`config.mk`:
```
export PLATFORM = asap7
export DESIGN_NAME = frame_sync_tracker
export DESIGN_NICKNAME = d
export VERILOG_FILES = /design/src/rtl/frame_sync_tracker.sv
export SDC_FILE = /design/constraint.sdc
export NUM_CORES = 1
export LEC_CHECK = 0
export BUFFER_PORTS_ARGS = -buffer_cell BUFx4_ASAP7_75t_R
export CORE_UTILIZATION = 46
export CORNER = TC
export CTS_CLUSTER_DIAMETER = 5
export DETAILED_ROUTE_END_ITERATION = 7
export PLACE_DENSITY = 0.82
export SLEW_MARGIN = 5
export SYNTH_ARGS = -nofsm -noshare
export SYNTH_HDL_FRONTEND = slang
export SYNTH_SLANG_ARGS = --single-unit
```
`constraint.sdc`:
```
# times in ps, capacitances in fF
create_clock -name clk -period 240 [get_ports clk]
set_input_delay 12 -clock clk [delete_from_list [all_inputs] [get_ports clk]]
set_output_delay 12 -clock clk [all_outputs]
set_load 5 [all_outputs]
```
`src/rtl/frame_sync_tracker.sv`:
```
// Frame sync tracker: hunts for a periodic sync word, verifies it, locks and emits payload words.
// Optional frame counter is built only when FRAME_SYNC_CNT_EN is defined; otherwise frame_cnt is tied to 0.
module frame_sync_tracker #(
    parameter int unsigned DATA_SIZE   = 32,
    parameter int unsigned FRAME_WORDS = 16,
    parameter int unsigned LOCK_COUNT  = 3,
    parameter int unsigned MISS_COUNT  = 2
) (
    input  logic                           clk,
    input  logic                           rst,
    input  logic [DATA_SIZE-1:0]           i,
    input  logic                           match,
    output logic [DATA_SIZE-1:0]           o,
    output logic                           o_valid,
    output logic                           sof,
    output logic [$clog2(FRAME_WORDS)-1:0] word_idx,
    output logic                           locked,
    output logic                           lock_lost,
    output logic [15:0]                    frame_cnt
);
    localparam int unsigned PW = $clog2(FRAME_WORDS);
    localparam int unsigned HW = $clog2(LOCK_COUNT + 1);
    localparam int unsigned MW = $clog2(MISS_COUNT + 1);

    typedef enum logic [1:0] {HUNT, VERIFY, LOCK} state_e;

    state_e               state_q, state_d;
    logic [PW-1:0]        pos_q, pos_d, pos_inc;
    logic [HW-1:0]        hits_q, hits_d, hits_inc;
    logic [MW-1:0]        misses_q, misses_d, misses_inc;
    logic [DATA_SIZE-1:0] o_q, o_d;
    logic                 o_valid_q, o_valid_d;
    logic                 sof_q, sof_d;
    logic [PW-1:0]        word_idx_q, word_idx_d;
    logic                 locked_q, locked_d;
    logic                 lock_lost_q, lock_lost_d;
    logic                 at_sync;

    assign at_sync    = (pos_q == '0);
    assign pos_inc    = (pos_q == PW'(FRAME_WORDS - 1)) ? '0 : pos_q + PW'(1);
    assign hits_inc   = hits_q + HW'(1);
    assign misses_inc = misses_q + MW'(1);

    // Next-state and registered-output logic
    always_comb begin
        state_d     = state_q;
        pos_d       = pos_q;
        hits_d      = hits_q;
        misses_d    = misses_q;
        lock_lost_d = 1'b0;
        o_d         = o_q;
        o_valid_d   = 1'b0;
        sof_d       = 1'b0;
        word_idx_d  = word_idx_q;

        unique case (state_q)
            HUNT: begin
                if (match) begin
                    pos_d    = PW'(1);
                    hits_d   = HW'(1);
                    misses_d = '0;
                    state_d  = (LOCK_COUNT == 1) ? LOCK : VERIFY;
                end
            end
            VERIFY: begin
                pos_d = pos_inc;
                if (at_sync) begin
                    if (match) begin
                        hits_d = hits_inc;
                        if (hits_inc == HW'(LOCK_COUNT)) begin
                            state_d  = LOCK;
                            misses_d = '0;
                        end
                    end else begin
                        state_d = HUNT;
                        pos_d   = '0;
                    end
                end
            end
            LOCK: begin
                pos_d = pos_inc;
                if (at_sync) begin
                    if (match) begin
                        misses_d = '0;
                    end else begin
                        misses_d = misses_inc;
                        if (misses_inc == MW'(MISS_COUNT)) begin
                            state_d     = HUNT;
                            pos_d       = '0;
                            lock_lost_d = 1'b1;
                        end
                    end
                end else begin
                    o_d        = i;
                    o_valid_d  = 1'b1;
                    word_idx_d = pos_q;
                    sof_d      = (pos_q == PW'(1));
                end
            end
            default: begin
                state_d = HUNT;
                pos_d   = '0;
            end
        endcase

        locked_d = (state_d == LOCK);
    end

    always_ff @(posedge clk) begin
        if (rst) begin
            state_q     <= HUNT;
            pos_q       <= '0;
            hits_q      <= '0;
            misses_q    <= '0;
            o_q         <= '0;
            o_valid_q   <= 1'b0;
            sof_q       <= 1'b0;
            word_idx_q  <= '0;
            locked_q    <= 1'b0;
            lock_lost_q <= 1'b0;
        end else begin
            state_q     <= state_d;
            pos_q       <= pos_d;
            hits_q      <= hits_d;
            misses_q    <= misses_d;
            o_q         <= o_d;
            o_valid_q   <= o_valid_d;
            sof_q       <= sof_d;
            word_idx_q  <= word_idx_d;
            locked_q    <= locked_d;
            lock_lost_q <= lock_lost_d;
        end
    end

    assign o         = o_q;
    assign o_valid   = o_valid_q;
    assign sof       = sof_q;
    assign word_idx  = word_idx_q;
    assign locked    = locked_q;
    assign lock_lost = lock_lost_q;

`ifdef FRAME_SYNC_CNT_EN
    logic [15:0] fcnt_q, fcnt_d;

    // Counts every frame boundary seen in lock, hit or flywheeled; cleared on loss of lock
    always_comb begin
        fcnt_d = fcnt_q;
        if (state_q == LOCK && at_sync) begin
            if (lock_lost_d) begin
                fcnt_d = '0;
            end else if (fcnt_q != 16'hFFFF) begin
                fcnt_d = fcnt_q + 16'd1;
            end
        end
    end

    always_ff @(posedge clk) begin
        if (rst) begin
            fcnt_q <= '0;
        end else begin
            fcnt_q <= fcnt_d;
        end
    end

    assign frame_cnt = fcnt_q;
`else
    assign frame_cnt = '0;
`endif

endmodule

```
==> key figures, run 1 <==
Detailed routing
  • WL per Instance: between 1.5 and 2 µm
  • First drt pass iteration count: 3
  • Via density: ~6.0
  • DR DRC count: 0
  • Final ANT Viol Nets: 0
  • Wirelength, routed: 645 µm
  • First DRT Iteration DRCs: 63
  • Via count: 2481

Die
  • Chip height: 10.4 µm
  • Die area: 109 µm²
  • I/O Pins: 91
  • Row count: 30
  • Initial core utilization: 48.4%
  • Core Region: about 68 µm²
  • Chip width: 10.4 µm

Synth
  • Sequential-to-total area share from yosys stat: 43.6%
  • Synth cell types: 30
  • Post-Syn Area per Cell: ~0.12 µm²
  • Top cell type's share of synthesized area: a little over two fifths
  • Mapped Area: 32.8 µm²
  • Cells after Synth: 266
  • Synth area leaders: DFFHQNx1 44%, OA211x2 12%, OR2x2 8.5%, INVx1 6.9%, BUFx2 5.8%
  • Synth area leader: DFFHQNx1
  • Yosys warning total: 1
  • Synthesized flop and latch total: 49

Pwr
  • Cell Int Power: 0.000297 W
  • Seq pwr share: 59.3%
  • Gate power share: between 10% and 20%
  • Clk network pwr share: a little over a quarter
  • Leak: 48.1 nW
  • Post-layout total power: approximately 0.00041 W
  • Net Sw Frac: 27.5%
  • Total net switching power: 0.000113 W
  • Pwr/cell area: 9510 nW/µm²
  • Maximum vdd drop: 3.11 mV

Global route
  • First-pass GRT wire length: 1.10 mm
  • Total Routing Usage GR: 7.58%
  • M4 usage: 3.05%
  • Gr ovfl total: 0
  • GRT M3 Usage: a little over an eighth
  • Gr busiest metal: M2
  • M2 usage: a little under a fifth
  • Pin count of the biggest net entering global routing: 25
  • Vias in the first global route: 2413

Worst setup path
  • CP required: 298 ps
  • R2R setup slack: 7 ps
  • Crit Path Max Fanout: 13
  • Element type at the critical path start: register
  • Worst endpoint data arrival time: about 290 ps
  • Critical Path Sink Type: register
  • Crit path kind: register to register

Placement
  • Placed Area: 41.9 µm²
  • Final HPWL DP: 505 µm
  • IO buf count: 74
  • GP Congestion: ~0.51

Layout
  • FF+latch area: about 14 µm²
  • Number of diodes: 0
  • Layout-stage area growth over the synthesis result: 31.5%
  • Fillers: approximately 370
  • Share of layout cells above drive strength 1: 52.0%
  • Finished layout cell area: 43.1 µm²
  • Nets: between 300 and 400
  • Combined area of the multi-input logic cells: ~13 µm²

STA
  • RSZ-0062 raised after global routing: false
  • Relative slew slack: about four fifths
  • Final hold violations: 0
  • Clock Skew: 6.46 ps
  • Fmax achieved: 4300 MHz
  • Period utilisation layout: 96.9%
  • Slew Viols, Final: 0
  • # setup viols final: 0
  • Min cycle time layout: around 230 ps
  • Slew of the pin with the lowest slew margin: between 60 and 70 ps

CTS
  • Num CTS Buffers: 5
  • CTS tree: done
  • Worst-path clk slew: 49 ps
  • Root buf cell: BUFx2
  • H-tree depth: 2
  • CTS max path bufs: 2
  • Clock Sinks: 49
  • Clock Latency Late Sink: 58 ps

Min path
  • HP Class: primary input to register

Run
  • Max_cap viols: 0

Status
  • Status: finished, final reports clean
-- synth_stat cells --
library cell	count
AND4x1	3
OA21x2	2
AO32x1	2
AOI22x1	3
NAND3x1	1
BUFx6f	5
AO22x1	1
AO221x1	1
AND2x2	6
OR3x1	6
OA33x2	1
INVx1	52
OR5x1	1
BUFx3	1
DFFHQNx1	49
NAND2x1	5
OR3x2	1
AOI21x1	3
BUFx2	26
OAI22x1	2
XNOR2x2	1
TIELOx1	1
OR4x1	3
AND3x1	5
NOR2x1	9
AO21x1	7
OA211x2	34
INVx2	1
OR2x2	32
OAI21x1	2
-- path summary, 6_finish.rpt --
kind,from,endpoint,cells after the start
worst max-delay path,pos_q[0],o[10],5
worst min-delay path,match,misses_q[1],4
worst min register to register,word_idx[3],word_idx[3],3
worst max register to register,pos_q[0],o[10],5
-- kinds of logic after synthesis --
kind of cell / count (synthesis) / share of synthesized area, %
AOI/OAI and AO/OA: 58 / 20.6
xor gates and xnor gates: 1 / 0.489
buffers and inverters: 85 / 15.4
DFF: 49 / 43.6
other: 1 / 0.133
and+or+nand+nor: 72 / 19.8
-- stage by stage --
stage,hold WS (ps),instances,worst slack [ps],TNS [ps],util [%]
detailed placement,43.6,401,6.92,0,61.7
global route,2.07,416,0.430,0,63.6
CTS,3.08,414,1.76,0,63.2
floorplan,39.8,281,-11.3,-296,-
finish,3.72,416,7.50,0,63.6
global placement,43.2,401,10.4,0,61.7
-- timing repair --
action,in CTS,in global routing
hold endpoints to repair,11,0
setup buffers,0,2
hold buffers,5,0
gates resized for setup,0,2
setup endpoints to repair,0,31
-- registers in the layout, summed over array words and instances (netlist names), 2 cells and up --
signal / count
hits_q: 2
word_idx: 4
pos_q: 4
o: 32
misses_q: 2
-- power by group through the flow --
stage               clock [W]  sequential, W  combinational [W]
global placement            0       0.000254          0.0000528
global route         0.000119       0.000243          0.0000585
detailed placement          0       0.000254          0.0000529
CTS                  0.000112       0.000243          0.0000545
floorplan                   0       0.000254          0.0000378
finish               0.000111       0.000243          0.0000560
-- routing by layer --
metal | part of all wire [%] | wire [µm]
M5 | 4.7 | 30
M4 | 15 | 99
M2 | 37 | 240
M6 | 0 | 0
M3 | 43 | 275
M7 | 0 | 0
-- worst max-delay path, stage by stage (launching register included) --
cell      delay (ps)
DFFHQNx1          69
AND4x1            30
OR3x2             40
BUFx4f            28
OR2x2             27
OA211x2           34
-- layout by cell type, fill, tap and decap left out, types with 3 or more instances in the layout --
master	instances
BUFx4	74
INVx1	52
DFFHQNx1	49
OA211x2	34
OR2x2	32
TIELOx1	16
BUFx3	15
BUFx2	10
NOR2x1	9
AO21x1	7
OR3x1	6
AND3x1	5
AND2x2	5
NAND2x1	5
BUFx6f	4
INVx3	3
AND4x1	3
AOI22x1	3
OR4x1	3
AOI21x1	3
-- final cells by class --
class,instances,area share (%)
tie cells,16,1.62
flip-flops and latches,49,33.1
clock inverters,3,0.609
clock buffers,5,0.845
well taps,60,4.06
inverters,53,5.44
repair buffers,99,23.0
multi-input cells,131,31.2
No activity file was read; power rests on OpenSTA's default activity.
==> inputs of run 2 (changes only) <==
CORE_UTILIZATION = 50   (was 46)
PLACE_DENSITY = 0.84   (was 0.82)
clock period = 220 ps   (was 240 ps; I/O delays follow)
==> key figures, run 2 (synthesis gave the netlist of run 1 again) <==
Layout
  • Nets: 393 (+0.77%)
  • Most common cell after layout, fill and taps aside: BUFx4
  • Share of layout cells above drive strength 1: 52.9% (+0.96 points)
  • Layout-stage area growth over the synthesis result: 32.5%
  • Fillers: 326 (-12%)
  • FF+latch area: 14.3 µm² (unchanged)
  • Final core occ: 68.9% (+5.4 points)
  • Commonest non-fill, non-tap cells in the layout: 74 x BUFx4, 52 x INVx1, 49 x DFFHQNx1
  • Non-Filler Instances: 417 (+0.24%)
  • Combined area of the multi-input logic cells: 13.8 µm² (+2.7%)
  • Max FFs per register: 32 (unchanged)
  • Number of diodes: 0 (unchanged)

STA
  • RSZ-0062 raised after global routing: true
  • # setup viols final: 34 (+34)
  • Clock Skew: 5.62 ps (-0.839 ps)
  • Relative slew slack: 77.7% (-2.8 points)
  • Fmax achieved: 4440 MHz (+3.2%)
  • Slew of the pin with the lowest slew margin: 71.4 ps (+8.97 ps)
  • Min cycle time layout: 225 ps (-7.24 ps)
  • Setup WS post-layout: -5.26 ps (-12.8 ps)
  • Final hold violations: 0 (unchanged)
  • Period utilisation layout: 102% (+5.5 points)
  • Fin Hold WS: 9.60 ps (+5.88 ps)
  • Slew Viols, Final: 0 (unchanged)

CTS
  • H-tree depth: 2 (unchanged)
  • Clock Sinks: 49 (unchanged)
  • CTS max path bufs: 2 (unchanged)
  • Worst-path clk slew: 43 ps (-6 ps)
  • CTS tree: done
  • Num CTS Buffers: 5 (unchanged)
  • Clock Latency Late Sink: 56 ps (-2 ps)
  • Root buf cell: BUFx2

Die
  • Chip width: 10.1 µm (-3.3%)
  • I/O Pins: 91 (unchanged)
  • Row count: 29 (-3.3%)
  • Core Region: 63.0 µm² (-7.1%)
  • Die area: 102 µm² (-6.5%)
  • Chip height: 10.1 µm (-3.3%)
  • Initial core utilization: 52.0% (+3.7 points)

Global route
  • Vias in the first global route: 2284 (-5.3%)
  • Pin count of the biggest net entering global routing: 38 (+52%)
  • First-pass GRT wire length: 1.02 mm (-7.8%)
  • Total Routing Usage GR: 7.75% (+0.16 points)
  • Gr ovfl total: 0 (unchanged)

Pwr
  • Post-layout total power: 0.000448 W (+9.4%)
  • Pwr/cell area: 10300 nW/µm² (+8.6%)
  • Leak: 48.5 nW (+0.97%)
  • Maximum vdd drop: 3.02 mV (-3.1%)

Detailed routing
  • First DRT Iteration DRCs: 80 (+27%)
  • First drt pass iteration count: 2 (-1)
  • Via density: 6.02 (+0.93%)
  • Wirelength, routed: 666 µm (+3.3%)
  • DR DRC count: 0 (unchanged)
  • Final ANT Viol Nets: 0 (unchanged)
  • WL per Instance: 1.60 µm (+3.0%)
  • Via count: 2510 (+1.2%)

Placement
  • DP Cell Count: 400 (-0.25%)
  • Final HPWL DP: 494 µm (-2.2%)
  • Pre-CTS setup slack: -1.23 ps (-8.16 ps)
  • IO buf count: 74 (unchanged)
  • GP Congestion: 0.496 (-2.7%)

Run
  • Max_cap viols: 0 (unchanged)

Worst setup path
  • CP required: 263 ps (-35 ps)
  • Crit path kind: register to register
  • Element type at the critical path start: register
  • Critical Path Sink Type: register
  • Worst endpoint data arrival time: 268 ps (-22 ps)
  • Crit Path Max Fanout: 5 (-8)

Status
  • Status: finished with violations
  • Violated checks: setup timing

Min path
  • HP Class: primary input to register
-- run 2: area by class of cell --
class | instances | area share, %
Clock buffer | 7 | 1.28
Clock inverter | 1 | 0.168
Inverter | 53 | 5.40
Multi-Input combinational cell | 132 | 31.9
Sequential cell | 49 | 32.9
Tap cell | 58 | 3.89
Tie cell | 16 | 1.61
Timing Repair Buffer | 101 | 22.9
-- run 2: where the power goes --
group	total (W)	internal (W)	switching, W
registers	0.000265	0.000263	0.00000189
logic	0.0000632	0.0000307	0.0000324
clock network	0.000120	0.0000379	0.0000823
-- run 2: path summary, 6_finish.rpt --
path	from	to	slack, ps	cells past startpoint
hold reg to reg	word_idx[3]	word_idx[3]	65	3
hold / removal	i[31]	o[31]	10	3
setup / recovery	pos_q[3]	hits_q[1]	-5	5
setup reg to reg	pos_q[3]	hits_q[1]	-5	5
-- run 2: timing repair --
| item | in CTS | in global routing |
|---|---|---|
| setup buffers | 1 | 1 |
| cloned | 0 | 1 |
| endpoints found under the setup margin | 36 | 41 |
| hold buffers | 2 | 4 |
| pin swaps | 10 | 3 |
| resized for setup | 1 | 2 |
| endpoints found under the hold margin | 10 | 8 |
-- run 2: critical path, stage by stage, from the launching register on --
cell	delay, ps
DFFHQNx1	66
AND3x1	39
NAND2x2	19
BUFx3	24
OR5x1	49
AOI21x1	14
-- run 2: per-layer routing --
layer | up-vias | wire, µm | GRT usage, %
M3 | 185 | 282 | 14.1
M5 | 0 | 39 | 3.17
M2 | 1258 | 250 | 17.8
M4 | 52 | 93 | 3.04
M7 | - | 0 | 0
M6 | 0 | 0 | 0
M1 | 1015 | - | -
-- run 2: stage by stage --
step	setup TNS (ps)	instance area [µm²]
global route	-319	43.4
floorplan	-906	33.5
detailed placement	-1.54	41.8
CTS	-38.3	42.7
global placement	-1.77	41.8
finish	-75.4	43.4
==> inputs of run 3 (changes only) <==
SETUP_SLACK_MARGIN = 15.0   (was default)
==> key figures, run 3 (synthesis gave the netlist of run 1 again) <==
STA
  • Fmax achieved: 4410 MHz (-0.69%)
  • # setup viols final: 34 (unchanged)
  • Slew of the pin with the lowest slew margin: 77.3 ps (+5.87 ps)
  • Final hold violations: 0 (unchanged)
  • Clock Skew: 5.48 ps (-0.141 ps)
  • Period utilisation layout: 103% (+0.71 points)
  • Fin Hold WS: 9.16 ps (-0.437 ps)
  • Slew Viols, Final: 0 (unchanged)
  • RSZ-0062 raised after global routing: true
  • Relative slew slack: 75.8% (-1.8 points)
  • Min cycle time layout: 227 ps (+1.57 ps)
  • Setup WS post-layout: -6.83 ps (-1.57 ps)

Status
  • Violated checks: setup timing
  • Status: finished with violations

Layout
  • FF+latch area: 14.3 µm² (+0.10%)
  • Max FFs per register: 32 (unchanged)
  • Non-Filler Instances: 417 (unchanged)
  • Fillers: 353 (+8.3%)
  • Share of layout cells above drive strength 1: 53.8% (+0.84 points)
  • Most common cell after layout, fill and taps aside: BUFx4
  • Combined area of the multi-input logic cells: 13.9 µm² (+0.21%)
  • Number of diodes: 0 (unchanged)
  • Nets: 393 (unchanged)
  • Commonest non-fill, non-tap cells in the layout: 73 x BUFx4, 52 x INVx1, 48 x DFFHQNx1
  • Layout-stage area growth over the synthesis result: 33.5%
  • Final core occ: 69.5% (+0.53 points)

Die
  • Chip width: 10.1 µm (unchanged)
  • Initial core utilization: 52.0% (unchanged)
  • Chip height: 10.1 µm (unchanged)
  • Core Region: 63.0 µm² (unchanged)
  • Row count: 29 (unchanged)
  • I/O Pins: 91 (unchanged)
  • Die area: 102 µm² (unchanged)

Min path
  • HP Class: primary input to register

Worst setup path
  • CP required: 277 ps (+14 ps)
  • Critical Path Sink Type: register
  • Element type at the critical path start: register
  • Crit path kind: register to register
  • Worst endpoint data arrival time: 283 ps (+15 ps)
  • Crit Path Max Fanout: 19 (+14)

CTS
  • Root buf cell: BUFx2
  • H-tree depth: 2 (unchanged)
  • Clock Latency Late Sink: 57 ps (about the same)
  • CTS max path bufs: 2 (unchanged)
  • Worst-path clk slew: 44 ps (about the same)
  • Num CTS Buffers: 5 (unchanged)
  • Clock Sinks: 49 (unchanged)
  • CTS tree: done

Detailed routing
  • Final ANT Viol Nets: 0 (unchanged)
  • WL M4: 86 µm (-7.5%)
  • Wirelength, routed: 719 µm (+8.0%)
  • Via count: 2594 (+3.3%)
  • WL per Instance: 1.72 µm (+8.0%)
  • Wl on M2: 266 µm (+6.4%)
  • First drt pass iteration count: 2 (unchanged)
  • Via density: 6.22 (+3.3%)
  • DR DRC count: 0 (unchanged)
  • First DRT Iteration DRCs: 43 (-46%)
  • WL M3: 322 µm (+14%)

Pwr
  • Leak: 49.7 nW (+2.3%)
  • Post-layout total power: 0.000451 W (+0.60%)
  • Pwr/cell area: 10300 nW/µm² (-0.17%)
  • Maximum vdd drop: 3.74 mV (+24%)

Placement
  • GP Congestion: 0.504 (+1.5%)
  • DP Cell Count: 400 (unchanged)
  • Final HPWL DP: 515 µm (+4.2%)
  • IO buf count: 74 (unchanged)
  • Pre-CTS setup slack: -2.88 ps (-1.65 ps)

Global route
  • Pin count of the biggest net entering global routing: 38 (unchanged)
  • Gr ovfl total: 0 (unchanged)
  • Total Routing Usage GR: 8.44% (+0.70 points)
  • First-pass GRT wire length: 1.09 mm (+7.3%)
  • Vias in the first global route: 2423 (+6.1%)

Run
  • Max_cap viols: 0 (unchanged)
[run 3: cell type report]
class / instances / area share (%)
Timing Repair Buffer: 101 / 23.4
Multi-Input combinational cell: 132 / 31.7
Inverter: 53 / 5.36
Tie cell: 16 / 1.60
Clock inverter: 1 / 0.167
Clock buffer: 7 / 1.27
Sequential cell: 49 / 32.7
Tap cell: 58 / 3.86
[run 3: what timing repair did]
action,CTS,global route
setup endpoints to repair,46,49
gates cloned,1,1
setup buffers,4,0
hold buffers,4,1
gates resized for setup,9,3
pin swaps,7,8
endpoints found under the hold margin,10,1
[run 3: final timing paths]
path                            slack [ps]   startpoint          end  depth (start not counted)
worst min register to register          65  word_idx[3]  word_idx[3]                          3
worst max register to register          -7     pos_q[1]        o[20]                          5
worst max-delay path                    -7     pos_q[1]        o[20]                          5
worst min-delay path                     9        i[17]        o[17]                          3
[run 3: worst max-delay path, stage by stage, from the launching register on]
cell	delay, ps
DFFHQNx1	69
AND4x2	31
OR3x2	39
BUFx6f	26
OR2x2	26
OA211x2	34
[run 3: through the flow]
step           instance area (µm²)  TNS, ps
3_3_place_gp                  41.9        0
2_1_floorplan                 33.5     -905
3_5_place_dp                  41.9    -3.79
5_1_grt                       43.8     -296
6_report                      43.8     -135
4_1_cts                       43.6    -54.9
[run 3: report_power, final]
group / internal, W / total [W] / switching, W
clock: 0.0000379 / 0.000122 / 0.0000836
combinational: 0.0000312 / 0.0000647 / 0.0000334
sequential: 0.000263 / 0.000265 / 0.00000173
[run 3: per-layer routing]
metal	global-route usage, %	part of all wire [%]	vias to the layer above
M3	16.1	45	196
M1	-	-	1014
M5	3.13	6.1	0
M4	3.33	12	52
M6	0	0	0
M2	18.9	37	1332
M7	0	0	-
